This design was run with a modified .lib file in place of the original IHP SG13G2 PDK's. Gate delays, capacitances and power were changed (see the excerpt below), so these are not the results of the original IHP SG13G2. The PDK's .lef, .gds and wire RC files are unchanged.

==> src/rtl/gpio_irq_apb.sv <==
// gpio_irq_apb
// APB GPIO controller with input synchronisation, a per-port debounce filter,
// atomic set/clear/toggle of the output register and per-pin edge/level
// interrupts. The interrupt flags are write-1-to-clear and drive one combined
// IRQ line.
//
// Ports:
//   pclk, presetn       clock and asynchronous active-low reset
//   paddr               byte address; bits [1:0] are ignored
//   psel/penable/pwrite APB control; pwdata write data; prdata read data
//   pready              always 1, so every access has zero wait states
//   pslverr             1 for an access to an unmapped offset
//   irq                 |(IFLAG & IE)
//   gpi                 asynchronous pin inputs
//   gpo / gpd           output values / direction (1 = output)
module gpio_irq_apb #(
    parameter int gpio_w      = 8,
    parameter int sync_stages = 2,
    parameter int deb_w       = 8
) (
    input  logic              pclk,
    input  logic              presetn,
    input  logic [5:0]        paddr,
    output logic [31:0]       prdata,
    input  logic [31:0]       pwdata,
    input  logic              psel,
    input  logic              penable,
    input  logic              pwrite,
    output logic              pready,
    output logic              pslverr,
    output logic              irq,
    input  logic [gpio_w-1:0] gpi,
    output logic [gpio_w-1:0] gpo,
    output logic [gpio_w-1:0] gpd
);

    // Word index of each register (byte offset / 4).
    localparam logic [3:0] OFF_GPO   = 4'd0;
    localparam logic [3:0] OFF_GPD   = 4'd1;
    localparam logic [3:0] OFF_GPI   = 4'd2;
    localparam logic [3:0] OFF_SET   = 4'd3;
    localparam logic [3:0] OFF_CLR   = 4'd4;
    localparam logic [3:0] OFF_TGL   = 4'd5;
    localparam logic [3:0] OFF_IE    = 4'd6;
    localparam logic [3:0] OFF_IMODE = 4'd7;
    localparam logic [3:0] OFF_IPOL  = 4'd8;
    localparam logic [3:0] OFF_IBOTH = 4'd9;
    localparam logic [3:0] OFF_IFLAG = 4'd10;
    localparam logic [3:0] OFF_DEB   = 4'd11;

    localparam logic [deb_w-1:0] DEB_ONE = deb_w'(1);

    logic [3:0]        reg_idx;
    logic              mapped;
    logic              wr_fire;
    logic              deb_wr;
    logic [gpio_w-1:0] wd;
    logic [gpio_w-1:0] w1c;

    logic [gpio_w-1:0] gpo_q,   gpo_d;
    logic [gpio_w-1:0] gpd_q,   gpd_d;
    logic [gpio_w-1:0] ie_q,    ie_d;
    logic [gpio_w-1:0] imode_q, imode_d;
    logic [gpio_w-1:0] ipol_q,  ipol_d;
    logic [gpio_w-1:0] iboth_q, iboth_d;
    logic [deb_w-1:0]  deb_q,   deb_d;

    logic [gpio_w-1:0] sync_q [sync_stages];
    logic [gpio_w-1:0] sync_w;
    logic [gpio_w-1:0] filt_q, filt_d;
    logic [gpio_w-1:0] filt_dly_q;
    logic [gpio_w-1:0] eflag_q, eflag_d;
    logic [gpio_w-1:0] iflag;
    logic [gpio_w-1:0] rd_field;
    logic [31:0]       rd_word;
    logic              unused_bits;

    assign reg_idx = paddr[5:2];
    assign mapped  = (reg_idx <= OFF_DEB);
    assign wr_fire = psel & penable & pwrite;
    assign deb_wr  = wr_fire && (reg_idx == OFF_DEB);
    assign wd      = pwdata[gpio_w-1:0];
    assign w1c     = (wr_fire && (reg_idx == OFF_IFLAG)) ? wd : '0;

    // Bits of the bus that no register uses.
    assign unused_bits = ^{pwdata, paddr[1:0]};

    // ---------------- register writes ----------------
    always_comb begin
        gpo_d   = gpo_q;
        gpd_d   = gpd_q;
        ie_d    = ie_q;
        imode_d = imode_q;
        ipol_d  = ipol_q;
        iboth_d = iboth_q;
        deb_d   = deb_q;
        if (wr_fire) begin
            case (reg_idx)
                OFF_GPO:   gpo_d   = wd;
                OFF_GPD:   gpd_d   = wd;
                OFF_SET:   gpo_d   = gpo_q | wd;
                OFF_CLR:   gpo_d   = gpo_q & ~wd;
                OFF_TGL:   gpo_d   = gpo_q ^ wd;
                OFF_IE:    ie_d    = wd;
                OFF_IMODE: imode_d = wd;
                OFF_IPOL:  ipol_d  = wd;
                OFF_IBOTH: iboth_d = wd;
                OFF_DEB:   deb_d   = pwdata[deb_w-1:0];
                default:   ;  // GPI, IFLAG (handled below) and unmapped
            endcase
        end
    end

    always_ff @(posedge pclk or negedge presetn) begin
        if (!presetn) begin
            gpo_q      <= '0;
            gpd_q      <= '0;
            ie_q       <= '0;
            imode_q    <= '0;
            ipol_q     <= '0;
            iboth_q    <= '0;
            deb_q      <= '0;
            filt_q     <= '0;
            filt_dly_q <= '0;
            eflag_q    <= '0;
        end else begin
            gpo_q      <= gpo_d;
            gpd_q      <= gpd_d;
            ie_q       <= ie_d;
            imode_q    <= imode_d;
            ipol_q     <= ipol_d;
            iboth_q    <= iboth_d;
            deb_q      <= deb_d;
            filt_q     <= filt_d;
            filt_dly_q <= filt_q;
            eflag_q    <= eflag_d;
        end
    end

    // ---------------- input synchroniser ----------------
    always_ff @(posedge pclk or negedge presetn) begin
        if (!presetn) begin
            for (int i = 0; i < sync_stages; i++) sync_q[i] <= '0;
        end else begin
            sync_q[0] <= gpi;
            for (int i = 1; i < sync_stages; i++) sync_q[i] <= sync_q[i-1];
        end
    end

    assign sync_w = sync_q[sync_stages-1];

    // ---------------- per-pin debounce and edge flags ----------------
    generate
        for (genvar gi = 0; gi < gpio_w; gi++) begin : g_pin
            logic [deb_w-1:0] cnt_q, cnt_d;
            logic             filt_nxt;
            logic             rise, fall, edge_ev;

            // The filtered value only follows sync once the mismatch has
            // been seen for deb_q consecutive cycles (cnt reaches T-1 with
            // the mismatch still present).
            always_comb begin
                cnt_d    = '0;
                filt_nxt = filt_q[gi];
                if (deb_q == '0) begin
                    filt_nxt = sync_w[gi];
                end else if (sync_w[gi] != filt_q[gi]) begin
                    if (cnt_q == deb_q - DEB_ONE) begin
                        filt_nxt = sync_w[gi];
                    end else begin
                        cnt_d = cnt_q + DEB_ONE;
                    end
                end
                if (deb_wr) begin
                    cnt_d = '0;
                end
            end

            always_ff @(posedge pclk or negedge presetn) begin
                if (!presetn) begin
                    cnt_q <= '0;
                end else begin
                    cnt_q <= cnt_d;
                end
            end

            assign filt_d[gi] = filt_nxt;

            assign rise    = filt_q[gi] & ~filt_dly_q[gi];
            assign fall    = ~filt_q[gi] & filt_dly_q[gi];
            assign edge_ev = iboth_q[gi] ? (rise | fall)
                                         : (ipol_q[gi] ? fall : rise);

            // Sticky edge flag; a set event in the same cycle as a W1C wins.
            // Pins in level mode leave the stored edge flag untouched so a
            // mode change neither sets nor clears it.
            assign eflag_d[gi] = imode_q[gi] ? eflag_q[gi]
                                             : ((eflag_q[gi] & ~w1c[gi]) | edge_ev);
        end
    endgenerate

    // Level-mode pins report the live filtered level, edge pins the sticky flag.
    assign iflag = (imode_q & (filt_q ^ ipol_q)) | (~imode_q & eflag_q);
    assign irq   = |(iflag & ie_q);

    // ---------------- read path ----------------
    always_comb begin
        rd_field = '0;
        case (reg_idx)
            OFF_GPO:   rd_field = gpo_q;
            OFF_GPD:   rd_field = gpd_q;
            OFF_GPI:   rd_field = filt_q;
            OFF_IE:    rd_field = ie_q;
            OFF_IMODE: rd_field = imode_q;
            OFF_IPOL:  rd_field = ipol_q;
            OFF_IBOTH: rd_field = iboth_q;
            OFF_IFLAG: rd_field = iflag;
            default:   rd_field = '0;  // write-only and unmapped read as 0
        endcase
        rd_word = '0;
        if (reg_idx == OFF_DEB) begin
            rd_word[deb_w-1:0] = deb_q;
        end else begin
            rd_word[gpio_w-1:0] = rd_field;
        end
    end

    // Bus outputs are forced quiet while reset is held.
    assign prdata  = (presetn && psel && !pwrite) ? rd_word : 32'd0;
    assign pslverr = presetn & psel & penable & ~mapped;
    assign pready  = 1'b1;

    assign gpo = gpo_q;
    assign gpd = gpd_q;

endmodule
==> config.mk <==
export PLATFORM = ihp-sg13g2
export DESIGN_NAME = gpio_irq_apb
export DESIGN_NICKNAME = d
export VERILOG_FILES = /design/src/rtl/gpio_irq_apb.sv
export SDC_FILE = /design/constraint.sdc
export NUM_CORES = 1
export LEC_CHECK = 0
export ABC_AREA = 1
export BUFFER_PORTS_ARGS = -buffer_cell sg13g2_buf_2
export CAP_MARGIN = 40
export CORE_AREA = 30 30 206 209
export DETAILED_ROUTE_END_ITERATION = 10
export DIE_AREA = 0 0 236 239
export GPL_TIMING_DRIVEN = 0
export HOLD_SLACK_MARGIN = 0.15
export LIB_FILES = /design/modified/sg13g2_stdcell_typ_1p20V_25C.lib
export PLACE_DENSITY_LB_ADDON = 0.1
export SYNTH_ARGS = -nofsm -noshare
export SYNTH_HDL_FRONTEND = slang
export SYNTH_SLANG_ARGS = --single-unit
==> constraint.sdc <==
create_clock -name pclk -period 1 [get_ports pclk]
set_input_delay 0.05 -clock pclk [delete_from_list [all_inputs] [get_ports pclk]]
set_output_delay 0.05 -clock pclk [all_outputs]
set_load 0.005 [all_outputs]
==> ihp-sg13g2_excerpts/config.mk <==
# Some lines of ihp-sg13g2/config.mk
# The design's config.mk overrides what is set with ?=.
export DONT_USE_CELLS += \
sg13g2_lgcp_1 \
sg13g2_sighold \
sg13g2_slgcp_1 \
sg13g2_dfrbp_2
export IO_PLACER_V ?= Metal2
export IO_PLACER_H ?= Metal3
export CORE_MARGIN ?= 17.5
export PLACE_DENSITY ?= 0.65
export MIN_ROUTING_LAYER    ?= Metal2
export MAX_ROUTING_LAYER    ?= Metal5
==> ihp-sg13g2_excerpts/tech.lef <==
# Some lines of ihp-sg13g2/lef/sg13g2_tech.lef
LAYER Metal2
  TYPE ROUTING ;
  DIRECTION VERTICAL ;
  PITCH 0.48 ;
  WIDTH 0.20 ;
END Metal2
LAYER Metal3
  TYPE ROUTING ;
  DIRECTION HORIZONTAL ;
  PITCH 0.42 ;
  WIDTH 0.20 ;
END Metal3
LAYER Metal4
  TYPE ROUTING ;
  DIRECTION VERTICAL ;
  PITCH 0.48 ;
  WIDTH 0.20 ;
END Metal4
LAYER Metal5
  TYPE ROUTING ;
  DIRECTION HORIZONTAL ;
  PITCH 0.42 ;
  WIDTH 0.20 ;
END Metal5
# Some lines of ihp-sg13g2/lef/sg13g2_stdcell.lef
SITE CoreSite
  CLASS CORE ;
  SIZE 0.48 BY 3.78 ;
END CoreSite
==> ihp-sg13g2_excerpts/setRC.tcl <==
# Some lines of ihp-sg13g2/setRC.tcl
# Resistance in kohm and capacitance in pF, per um of wire. Final timing uses extracted values instead.
set_layer_rc -layer Metal2 -resistance 2.53519E-03 -capacitance 1.69121E-04
set_layer_rc -layer Metal3 -resistance 1.54329E-03 -capacitance 1.82832E-04
set_layer_rc -layer Metal4 -resistance 6.31424E-04 -capacitance 1.66454E-04
set_layer_rc -layer Metal5 -resistance 6.84051E-04 -capacitance 8.57431E-05
set_wire_rc -signal -resistance 2.07259E-03 -capacitance 1.73072E-04
set_wire_rc -clock -resistance 2.48603E-03 -capacitance 1.44812E-04
==> ihp-sg13g2_excerpts/modified/cells.lib <==
/* Modified .lib (not the original IHP SG13G2 values) */
/* Excerpt of the modified library that the flow read. It holds, for a selection of cell families,
   the type with the most total area after synthesis of the first run. It also covers part of the
   worst setup path after layout of the first run. Some of that path's arcs have their delay table,
   with only the index points near the path's slews and loads. Where several tables fit an arc's
   edges, the slowest sets its delay; tables that set no delay on this path are left out. Further
   tables are examples, with their first few index points only. Everything else is left out. */
/* /design/modified/sg13g2_stdcell_typ_1p20V_25C.lib (modified) */
library (sg13g2_stdcell_typ_1p20V_25C) {
  delay_model : table_lookup;
  capacitive_load_unit (1,pf);
  leakage_power_unit : "1pW";
  time_unit : "1ns";
  voltage_unit : "1V";
  nom_voltage : 1.2;
  power_lut_template (POWER_7x7ds1) {
    variable_1 : input_transition_time;
    variable_2 : total_output_net_capacitance;
  }
  lu_table_template (TIMING_DELAY_7x7ds1) {
    variable_1 : input_net_transition;
    variable_2 : total_output_net_capacitance;
  }
  power_lut_template (passive_POWER_7x1ds1) {
    variable_1 : input_transition_time;
  }
  cell (sg13g2_a21oi_1) {
    area : 9.072;
    cell_leakage_power : 127.069;
    pin (Y) {
      direction : "output";
      function : "!((A1*A2)+B1)";
      timing () {
        related_pin : "A1";
        timing_sense : negative_unate;
        timing_type : combinational;
        cell_rise (TIMING_DELAY_7x7ds1) {
          index_1 ("0.0186, 0.0966, 0.174");
          index_2 ("0.001, 0.0234");
          values ( \
            "0.0375282, 0.142962", \
            "0.0581182, 0.16893", \
            "0.0693893, 0.190762" \
          );
        }
      }
    }
    pin (A1) {
      direction : "input";
      capacitance : 0.00253169;
    }
    pin (A2) {
      direction : "input";
      capacitance : 0.00256157;
    }
    pin (B1) {
      direction : "input";
      capacitance : 0.00241776;
    }
  }
  cell (sg13g2_buf_1) {
    area : 7.2576;
    cell_leakage_power : 73.9124;
    pin (X) {
      direction : "output";
      function : "A";
    }
    pin (A) {
      direction : "input";
      capacitance : 0.00221812;
    }
  }
  cell (sg13g2_buf_2) {
    area : 9.072;
    pin (X) {
      direction : "output";
      function : "A";
      timing () {
        related_pin : "A";
        timing_sense : positive_unate;
        timing_type : combinational;
        cell_fall (TIMING_DELAY_7x7ds1) {
          index_1 ("0.0186, 0.0966, 0.174, 0.3294");
          index_2 ("0.001, 0.0468, 0.078");
          values ( \
            "0.0390705, 0.0784435, 0.100932", \
            "0.0622904, 0.102495, 0.125038", \
            "0.0775565, 0.11898, 0.141621", \
            "0.0990938, 0.143563, 0.166166" \
          );
        }
      }
    }
    pin (A) {
      direction : "input";
      capacitance : 0.00256687;
    }
  }
  cell (sg13g2_dfrbpq_1) {
    area : 48.9888;
    cell_leakage_power : 525.831;
    pin (Q) {
      direction : "output";
      function : "IQ";
    }
    pin (CLK) {
      direction : "input";
      capacitance : 0.0026312;
      internal_power () {
        rise_power (passive_POWER_7x1ds1) {
          index_1 ("0.0186, 0.0966, 0.174");
          values ( \
            "0.0112677, 0.0108737, 0.0109006" \
          );
        }
      }
    }
    pin (D) {
      direction : "input";
      capacitance : 0.00134864;
    }
    pin (RESET_B) {
      direction : "input";
      capacitance : 0.00483233;
    }
    ff (IQ,IQN) {
      clear : "RESET_B'";
      clocked_on : "CLK";
      next_state : "D";
    }
  }
  cell (sg13g2_dfrbpq_2) {
    area : 50.8032;
    pin (Q) {
      direction : "output";
      function : "IQ";
      timing () {
        related_pin : "CLK";
        timing_sense : non_unate;
        timing_type : rising_edge;
        cell_rise (TIMING_DELAY_7x7ds1) {
          index_1 ("0.0186, 0.0966");
          index_2 ("0.001, 0.0468, 0.078");
          values ( \
            "0.107187, 0.153117, 0.180995", \
            "0.131218, 0.177142, 0.204999" \
          );
        }
      }
    }
    pin (CLK) {
      direction : "input";
      capacitance : 0.00264011;
    }
    pin (D) {
      direction : "input";
      capacitance : 0.00135212;
    }
    pin (RESET_B) {
      direction : "input";
      capacitance : 0.00487418;
    }
    ff (IQ,IQN) {
      clear : "RESET_B'";
      clocked_on : "CLK";
      next_state : "D";
    }
  }
  cell (sg13g2_inv_1) {
    area : 5.4432;
    cell_leakage_power : 46.6224;
    pin (Y) {
      direction : "output";
      function : "!(A)";
      timing () {
        related_pin : "A";
        timing_sense : negative_unate;
        timing_type : combinational;
        cell_rise (TIMING_DELAY_7x7ds1) {
          index_1 ("0.0186, 0.0966, 0.174");
          index_2 ("0.001, 0.0234, 0.039");
          values ( \
            "0.013984, 0.0577299, 0.0871332", \
            "0.0270867, 0.0866177, 0.117193", \
            "0.0336323, 0.1095, 0.143641" \
          );
        }
      }
    }
    pin (A) {
      direction : "input";
      capacitance : 0.00194987;
    }
  }
  cell (sg13g2_nand2_1) {
    area : 7.2576;
    cell_leakage_power : 74.746;
    pin (Y) {
      direction : "output";
      function : "!(A*B)";
      internal_power () {
        related_pin : "B";
        rise_power (POWER_7x7ds1) {
          index_1 ("0.0186, 0.0966");
          index_2 ("0.001, 0.0234, 0.039");
          values ( \
            "0.00113171, 0.00121731, 0.00120299", \
            "0.0010432, 0.00113833, 0.00114134" \
          );
        }
      }
    }
    pin (A) {
      direction : "input";
      capacitance : 0.00207787;
    }
    pin (B) {
      direction : "input";
      capacitance : 0.00214425;
    }
  }
  cell (sg13g2_nand2b_1) {
    area : 9.072;
    pin (Y) {
      direction : "output";
      function : "!(!A_N*B)";
      timing () {
        related_pin : "A_N";
        timing_sense : positive_unate;
        timing_type : combinational;
        cell_rise (TIMING_DELAY_7x7ds1) {
          index_1 ("0.0966, 0.174");
          index_2 ("0.001, 0.0234");
          values ( \
            "0.0555367, 0.0984653", \
            "0.0692087, 0.11253" \
          );
        }
      }
    }
    pin (A_N) {
      direction : "input";
      capacitance : 0.00161437;
    }
    pin (B) {
      direction : "input";
      capacitance : 0.00217827;
    }
  }
  cell (sg13g2_nor2_1) {
    area : 7.2576;
    cell_leakage_power : 82.9235;
    pin (Y) {
      direction : "output";
      function : "!(A+B)";
      internal_power () {
        related_pin : "B";
        rise_power (POWER_7x7ds1) {
          index_1 ("0.0186, 0.0966");
          index_2 ("0.001, 0.0234, 0.039");
          values ( \
            "0.0015888, 0.00188597, 0.00188775", \
            "0.00152947, 0.00170581, 0.00173107" \
          );
        }
      }
    }
    pin (A) {
      direction : "input";
      capacitance : 0.00285824;
    }
    pin (B) {
      direction : "input";
      capacitance : 0.00274392;
    }
  }
  cell (sg13g2_nor3_2) {
    area : 16.3296;
    pin (Y) {
      direction : "output";
      function : "!(A+B+C)";
      timing () {
        related_pin : "B";
        timing_sense : negative_unate;
        timing_type : combinational;
        cell_rise (TIMING_DELAY_7x7ds1) {
          index_1 ("0.0186, 0.0966");
          index_2 ("0.001, 0.0468");
          values ( \
            "0.0433473, 0.180495", \
            "0.0597932, 0.199987" \
          );
        }
      }
    }
    pin (A) {
      direction : "input";
      capacitance : 0.00541411;
    }
    pin (B) {
      direction : "input";
      capacitance : 0.00540669;
    }
    pin (C) {
      direction : "input";
      capacitance : 0.00523754;
    }
  }
  cell (sg13g2_o21ai_1) {
    area : 9.072;
    cell_leakage_power : 134.238;
    pin (Y) {
      direction : "output";
      function : "!((A1+A2)*B1)";
      timing () {
        related_pin : "B1";
        timing_sense : negative_unate;
        timing_type : combinational;
        when : "(!A1 * A2)";
        cell_rise (TIMING_DELAY_7x7ds1) {
          index_1 ("0.0186, 0.0966");
          index_2 ("0.001, 0.0234");
          values ( \
            "0.0251628, 0.0997085", \
            "0.0479923, 0.141366" \
          );
        }
      }
    }
    pin (A1) {
      direction : "input";
      capacitance : 0.00229265;
    }
    pin (A2) {
      direction : "input";
      capacitance : 0.00227161;
    }
    pin (B1) {
      direction : "input";
      capacitance : 0.00218255;
    }
  }
  cell (sg13g2_or2_2) {
    area : 10.8864;
    cell_leakage_power : 107.596;
    pin (X) {
      direction : "output";
      function : "(A+B)";
      timing () {
        related_pin : "A";
        timing_sense : positive_unate;
        timing_type : combinational;
        cell_rise (TIMING_DELAY_7x7ds1) {
          index_1 ("0.0186, 0.0966");
          index_2 ("0.001, 0.0468, 0.078");
          values ( \
            "0.0392807, 0.0815303, 0.107286", \
            "0.063792, 0.106495, 0.132241" \
          );
        }
      }
    }
    pin (A) {
      direction : "input";
      capacitance : 0.00218592;
    }
    pin (B) {
      direction : "input";
      capacitance : 0.00203243;
    }
  }
  cell (sg13g2_tiehi) {
    area : 7.2576;
    cell_leakage_power : 31.9364;
    pin (L_HI) {
      direction : "output";
      function : "1";
    }
  }
  cell (sg13g2_xnor2_1) {
    area : 14.5152;
    cell_leakage_power : 167.5;
    pin (Y) {
      direction : "output";
      function : "!(A^B)";
      timing () {
        related_pin : "B";
        timing_sense : non_unate;
        timing_type : combinational;
        cell_rise (TIMING_DELAY_7x7ds1) {
          index_1 ("0.0186, 0.0966, 0.174");
          index_2 ("0.001, 0.0234");
          values ( \
            "0.0410118, 0.156783", \
            "0.065632, 0.188114", \
            "0.0810728, 0.217932" \
          );
        }
      }
    }
    pin (A) {
      direction : "input";
      capacitance : 0.00427256;
    }
    pin (B) {
      direction : "input";
      capacitance : 0.00386712;
    }
  }
}
(results with the modified .lib)
* Use of the excerpt's cells after synthesis of the first run *
instances and area
  cell type                      count  total area (µm²)
  dfrbpq_1                       160    7838.2
  nand2_1                        251    1821.7
  nor2_1                         131    950.7
  o21ai_1                        85     771.1
  inv_1                          137    745.7
  xnor2_1                        38     551.6
  buf_1                          48     348.4
  nand2b_1                       37     335.7
  a21oi_1                        27     244.9
  nor3_2                         8      130.6
  buf_2                          9      81.6
  or2_2                          1      10.9
  tiehi                          1      7.3
  types not in the excerpt (17)  264    2984.7
  total                          1197   16823.1

* Worst setup path after layout of the first run, arc by arc *
Extracted parasitics: loads include the wires, and delays are computed at the effective capacitance, not at the whole load.

launch
  path type = register -> output
  clock arrival at the launching flip-flop = 0.2190 ns

arc by arc
  cell type  arc       transitions   input wire delay (ns)  input transition (ns)  load capacitance (pF)  arc delay (ns)
  dfrbpq_2   CLK to Q  rise to rise  0.0000                 0.0151                 0.0256                 0.1305
  xnor2_1    B to Y    rise to rise  0.0006                 0.0406                 0.0087                 0.0882
  nand2_1    A to Y    rise to fall  0.0001                 0.0868                 0.0055                 0.0469
  o21ai_1    B1 to Y   fall to rise  0.0001                 0.0346                 0.0102                 0.0622
  nand2b_1   A_N to Y  rise to rise  0.0002                 0.1273                 0.0084                 0.0752
  nand2_2    A to Y    rise to fall  0.0001                 0.0311                 0.0059                 0.0275
  nor3_2     B to Y    fall to rise  0.0000                 0.0206                 0.0081                 0.0650
  nand4_1    A to Y    rise to fall  0.0002                 0.0628                 0.0146                 0.1189
  buf_2      A to X    fall to fall  0.0003                 0.1237                 0.0102                 0.0757

end of the path
  data arrival time = 0.9108 ns
  required time = 0.9500 ns
  path slack = 0.0392 ns

(results with the modified .lib)
==> flow_summary.toml, run 1 <==
[status]
status = "finished with violations"
violations = "max-fanout violations"

[placement]
dpl_cell_area_sq_um = 17800
place_hpwl_um = 27100
place.gp.congestion = 0.512
port-buffer-count = 49

[grt]
grt_pass1_wl_um = 56600
grt_use_total_pct = 8.81
antenna_found_initial = 0
first_global_vias = 8180
grt_overflow_total = 0
grt_max_degree = 17

[setup_path]
cp_max_fo = 5
crit_type = "reg -> out"
critical-path-top-delay-family = "simple AND/OR/NAND/NOR gates"
worstPathRequired_ns = 0.95
crit_path_max_incr_delay_ns = 0.13
path_buf_inv = 1
cp.arrival_ns = 0.91
cp-end-kind = "output port"
cp_slowest_cell = "dfrbpq_2"
cp_cell_sequence = "xnor2_1 > nand2_1 > o21ai_1 > nand2b_1 > nand2_2 > nor3_2 > nand4_1 > buf_2"
cp-startpoint = "filt_q[7]"
reg2reg_from = "deb_q[1]"
startpoint_type = "flop"
r2r_slack_ns = 0.07

[route]
post-route-drc-count = 0
routed-wl-metal4_um = 1380
vias = 8184
ant_nets = 0
wl_um = 37400
drt-pass1-iter-count = 5
route.metal3.wl_um = 17500
via_per_inst = 5.72
post_drt_wl_per_cell_um = 26.1
drt_iter0_markers = 425
wl_metal2_um = 18400

[die]
die_h_um = 239
core-area_sq_um = 31200
initial_core_util_pct = 53.9
ioPinCount = 102
rows = 47
well_tap_count = 0
die_w_um = 236
dieArea_sq_um = 56400

[timing]
rsz0062_at_grt = "true"
relSlewSlack_pct = 89.9
slew_violations = 0
drv_fanout = 1
hold_viol_final = 0
tns_ns = 0
setup_viol = 0
holdWs_ns = 0.145
min_period_ns = 0.961
tightest_slew_ns = 0.254
finalCritPeriodShare_pct = 96.1
finalClockSkew_ns = 0.00261
fmax_ghz = 1.04

[cells_and_area]
fin_nets = 1484
num_antenna_cells = 0
drive_gt1_share_pct = 17.1
final_util_pct = 65.1
areaGrowthSynthToFinish_pct = 20.8
final_cell_area_sq_um = 20300
fillers = 1608

[cts]
cts-htree-levels = 5
clk_latency_ns = 0.22
cts_tree = "done"
cts_buffers = 49
cts.sinks = 160
path_clk_slew_ns = 0.02
cts_root_buffer = "buf_8"
clock_path_buffers = 3

[logic_synthesis]
ys_warn_count = 1
synthTopCellsByArea = "dfrbpq_1 47%, nand2_1 11%, nor2_1 5.7%"
synth_top_cell_by_area = "dfrbpq_1"
ys_seq_area_share_pct = 46.6
synth_cell_types = 30
synth_top_area_share_pct = 46.6
syn_area_per_cell_sq_um = 14.1
syn-cell-area_sq_um = 16800
synth_cells = 1197
ys_ff_latch = 160
ys.flop_type = "dfrbpq_1"

[pwr]
power_density_nw_per_um2 = 828
internal-power_uw = 13600
pwr-share-clk_pct = 34.0
power.leakage_uw = 0.535
vdd_drop_max_mv = 16.8
p_seq_share_pct = 57.0
switching_share_pct = 19.4
p_comb_share_pct = 9.0
switching_power_uw = 3270

[job]
maxCapViolCount = 0

[worst_hold_path]
min-delay-start = "filt_q[4]"
hold_path.class = "reg -> reg"
-- worst reg2reg max path, stage by stage (launching register included) --
cell,delay (ns)
dfrbpq_2,0.12
nor2_2,0.05
nand4_1,0.06
buf_4,0.06
buf_8,0.05
nor2_2,0.03
nand2_2,0.03
buf_8,0.05
nand2_2,0.02
buf_8,0.05
xnor2_1,0.07
nand3_1,0.10
nand2_2,0.04
buf_8,0.04
buf_8,0.04
nor2b_1,0.02
-- cell families (layout without fill, tap and decap cells) --
| family | Yosys count | in the layout | share of synthesized area [%] |
|---|---|---|---|
| buffers and inverters | 220 | 431 | 9.84 |
| AO/OA/AOI/OAI | 128 | 128 | 7.40 |
| flip-flops | 160 | 160 | 46.6 |
| AND/OR/NAND/NOR | 633 | 633 | 31.4 |
| other | 2 | 25 | 0.0863 |
| XOR/XNOR | 54 | 54 | 4.66 |
-- cell type report --
cell class | instances | area (sq um) | share of cell area, %
clock buffer | 49 | 1500 | 7.40
inverter | 142 | 798 | 3.93
multi-input combinational | 815 | 7360 | 36.2
timing repair buffer | 166 | 1780 | 8.75
tie | 25 | 181 | 0.893
buffer | 74 | 842 | 4.14
sequential | 160 | 7860 | 38.7
-- placed cells by master, fill, tap and decap left out, drive strengths merged --
master / Yosys / final
or2: 2 / 2
tielo: 1 / 24
inv: 142 / 142
nand3: 53 / 53
nor2: 160 / 160
tiehi: 1 / 1
xnor2: 38 / 38
nand2: 287 / 287
a22oi: 1 / 1
dlygate4sd3: 0 / 42
o21ai: 85 / 85
nor2b: 38 / 38
dfrbpq: 160 / 160
nand2b: 37 / 37
buf: 78 / 247
a221oi: 15 / 15
xor2: 16 / 16
nand4: 9 / 9
nand3b: 8 / 8
nor3: 39 / 39
a21oi: 27 / 27
-- synth_stat cells (4+ instances only) --
library cell  count
a21oi_1          27
a221oi_1         15
buf_1            48
buf_2             9
buf_4             7
buf_8            14
dfrbpq_1        160
inv_1           137
inv_2             4
nand2_1         251
nand2_2          36
nand2b_1         37
nand3_1          53
nand3b_1          8
nand4_1           9
nor2_1          131
nor2_2           29
nor2b_1          34
nor2b_2           4
nor3_1           31
nor3_2            8
o21ai_1          85
xnor2_1          38
xor2_1           16
-- routing by layer --
| metal | up-vias | global-route usage, % | share of wire, % |
|---|---|---|---|
| Metal5 | - | 0 | 0.12 |
| Metal4 | 6 | 0.122 | 3.7 |
| Metal3 | 223 | 15.3 | 47 |
| Metal2 | 3653 | 20.3 | 49 |
| Metal1 | 4302 | - | - |
-- power groups by stage --
| stage | Combinational, uW | Sequential [uW] | Clock (uW) |
|---|---|---|---|
| 2_1_floorplan | 773 | 9570 | 0 |
| 3_3_place_gp | 1290 | 9640 | 0 |
| 3_5_place_dp | 1360 | 9630 | 0 |
| 4_1_cts | 1460 | 9590 | 5750 |
| 5_1_grt | 1720 | 9640 | 6050 |
| 6_report | 1520 | 9600 | 5720 |
-- sequential cells by signal (all words and copies together), names as in the netlist --
name and count:
sync_q 8, filt_q 8, sync_w 8, ipol_q 8, g_pin.cnt_q 64, gpd 8
filt_dly_q 8, iboth_q 8, eflag_q 8, gpo 8, ie_q 8, deb_q 8
imode_q 8
-- metrics by stage --
step	setup WS, ns	std cells	power [uW]
after global placement	-0.672	1269	10900
after detailed placement	-0.212	1320	11000
final	0.0392	1431	16800
after CTS	0.0000840	1408	16800
after floorplan	0.252	1220	10300
after global routing	-0.0332	1431	17400
-- path summary, 6_finish.rpt --
path	endpoint	depth (start not counted)
max	irq	8
min	filt_dly_q[4]	0
max reg2reg	g_pin[2].cnt_q[5]	15
min reg2reg	filt_dly_q[4]	0
max in group asynchronous	sync_w[7]	5
min in group asynchronous	g_pin[1].cnt_q[5]	3
-- repair_timing --
item | 4_1_cts | 5_1_grt
setup buffers | 1 | 23
hold endpoints to repair | 87 | 1
hold buffers | 41 | 1
resized for setup | 21 | 24
pin swaps | 5 | 11
endpoints found under the setup margin | 73 | 88
Note: power is estimated with default switching activity, not from simulation.
==> inputs of run 2 (changes only) <==
Clock period 1 ns to 1.1 ns, I/O delays scaled along.
(results with the modified .lib)
==> flow_summary.toml, run 2 (same netlist as run 1, synthesis figures left out) <==
[status]
status = "finished with violations"
violations = "max-fanout violations"

[route]
route.metal3.wl_um = 17400
drt-pass1-iter-count = 4
ant_nets = 0
drt_iter0_markers = 463
wl_um = 37000
post-route-drc-count = 0
routed-wl-metal4_um = 1160
vias = 8065
via_per_inst = 5.71
post_drt_wl_per_cell_um = 26.2
wl_metal2_um = 18400

[setup_path]
rr_worst_depth = 17
crit_type = "reg -> reg"
cp_max_fo = 8
cp.arrival_ns = 1.17
critical-path-top-delay-family = "buffers and inverters"
rr_endpoint = "g_pin[2].cnt_q[5]"
reg2reg_from = "deb_q[2]"
startpoint_type = "flop"
cp_cell_sequence = "inv_2 > nand4_1 > buf_4 > buf_2 > nand2_2 > nand2_2 > buf_8 > buf_4 > inv_8 > nand2_2 > nand2_2 > nor2_2 > nand3_1 > nand2_2 > buf_8 > buf_2 > nor2b_1"
crit_path_max_incr_delay_ns = 0.15
r2r_slack_ns = 0.07
cpMostUsedCell = "nand2_2"
cp-end-kind = "flop"
worstPathRequired_ns = 1.25
cp_slowest_cell = "dfrbpq_1"
path_buf_inv = 8

[grt]
antenna_found_initial = 0
grt_max_degree = 17
first_global_vias = 8205
grt_overflow_total = 0
grt_pass1_wl_um = 56600
grt_use_total_pct = 8.82

[timing]
drv_fanout = 1
slew_violations = 0
fmax_ghz = 0.975
tightest_slew_ns = 0.274
setup_viol = 0
hold_viol_final = 0
relSlewSlack_pct = 89.1
finalCritPeriodShare_pct = 93.2
min_period_ns = 1.03
holdWs_ns = 0.159
finalClockSkew_ns = 0.00351

[worst_hold_path]
hold_path.class = "in -> reg"
min-delay-start = "paddr[4]"
hold_end = "gpo[3]"
min_path_cells = 8

[cells_and_area]
multiInputGateArea_sq_um = 7340
largest-register = "g_pin.cnt_q"
layout_common_cells = "251 x nand2_1, 158 x dfrbpq_1, 137 x inv_1, 130 x nor2_1, 86 x buf_1"
fillers = 1621
fin_nets = 1465
final_cell_area_sq_um = 20100
largest_reg_flops = 64
areaGrowthSynthToFinish_pct = 19.4
regArea_sq_um = 7840
final_common_cell = "nand2_1"
num_antenna_cells = 0
fin_cells = 1412
drive_gt1_share_pct = 16.2

[pwr]
power_density_nw_per_um2 = 760
vdd_drop_max_mv = 14.0
power.leakage_uw = 0.540

[placement]
place.gp.congestion = 0.512
place_hpwl_um = 27100
dp_cells = 1320
dpl_cell_area_sq_um = 17800
port-buffer-count = 49

[die]
die_w_um = 236
dieArea_sq_um = 56400
initial_core_util_pct = 53.9
ioPinCount = 102
die_h_um = 239
well_tap_count = 0
core-area_sq_um = 31200
rows = 47

[cts]
cts.sinks = 160
cts_buffers = 49
clock_path_buffers = 3
cts_root_buffer = "buf_8"
clk_latency_ns = 0.22
cts-htree-levels = 5
path_clk_slew_ns = 0.02
cts_tree = "done"

[job]
maxCapViolCount = 0
[run 2: changes by cell type in the layout (fill, tap and decap cells not counted)]
cell and change:
inv_2 -1, nand2_1 +4, nor2_2 -1, inv_1 +1, dfrbpq_1 +8, a21oi_1 +1
buf_1 -20, buf_8 -5, buf_2 +4, nor2_1 +1, dlygate4sd3_1 +2, a21oi_2 -1
nand2_2 -4, dfrbpq_2 -8
[run 2: worst max path at each step]
stage               from                 to  slack [ns]  cells past startpoint
3_5_place_dp    deb_q[1]  g_pin[2].cnt_q[1]       -0.11                     17
3_3_place_gp     presetn          prdata[1]       -0.58                      6
5_1_grt        filt_q[7]                irq     -0.0003                      8
4_1_cts        filt_q[4]                irq       0.005                      9
6_report        deb_q[2]  g_pin[2].cnt_q[5]        0.07                     17
2_1_floorplan   deb_q[1]          filt_q[0]        0.35                     14
[run 2: where the power goes]
group          switching, uW  total [uW]  internal, uW
clock network           1940        5200          3260
registers                202        8720          8520
logic                    824        1330           505
[run 2: through the flow]
| step | setup TNS, ns | utilization [%] | setup slack [ns] | total power [uW] |
|---|---|---|---|---|
| finish | 0 | 64.4 | 0.0747 | 15300 |
| global route | -0.000263 | 64.4 | -0.000263 | 15800 |
| CTS | 0 | 64.2 | 0.00543 | 15300 |
| detailed placement | -3.14 | 57.0 | -0.112 | 9990 |
| global placement | -49.41 | 55.9 | -0.582 | 9940 |
| floorplan | 0 | - | 0.352 | 9400 |
[run 2: routing by layer]
layer	vias to the layer above	track usage, %	part of all wire, %
Metal5	-	0	0.13
Metal2	3620	20.3	50
Metal1	4267	-	-
Metal3	172	15.3	47
Metal4	6	0.130	3.1
[run 2: repair_timing]
action	in CTS	in global routing
resized for setup	6	16
pin swaps	2	2
endpoints found under the hold margin	90	0
setup buffers	0	2
setup endpoints to repair	61	77
hold buffers	44	0
[run 2: tightest hold or removal path, stage by stage]
cell and delay, ns:
buf_2 0.04, nor2_1 0.04, nand2_1 0.02, nand2_1 0.03
buf_4 0.05, a21oi_1 0.05, nand2b_1 0.04, o21ai_1 0.04
[run 2: layout make-up]
type | count | share of cell area [%]
multi-input combinational | 815 | 36.5
clock buffer | 49 | 7.49
tie | 25 | 0.903
buffer | 75 | 4.18
timing repair buffer | 146 | 7.89
sequential | 160 | 39.0
inverter | 142 | 3.97
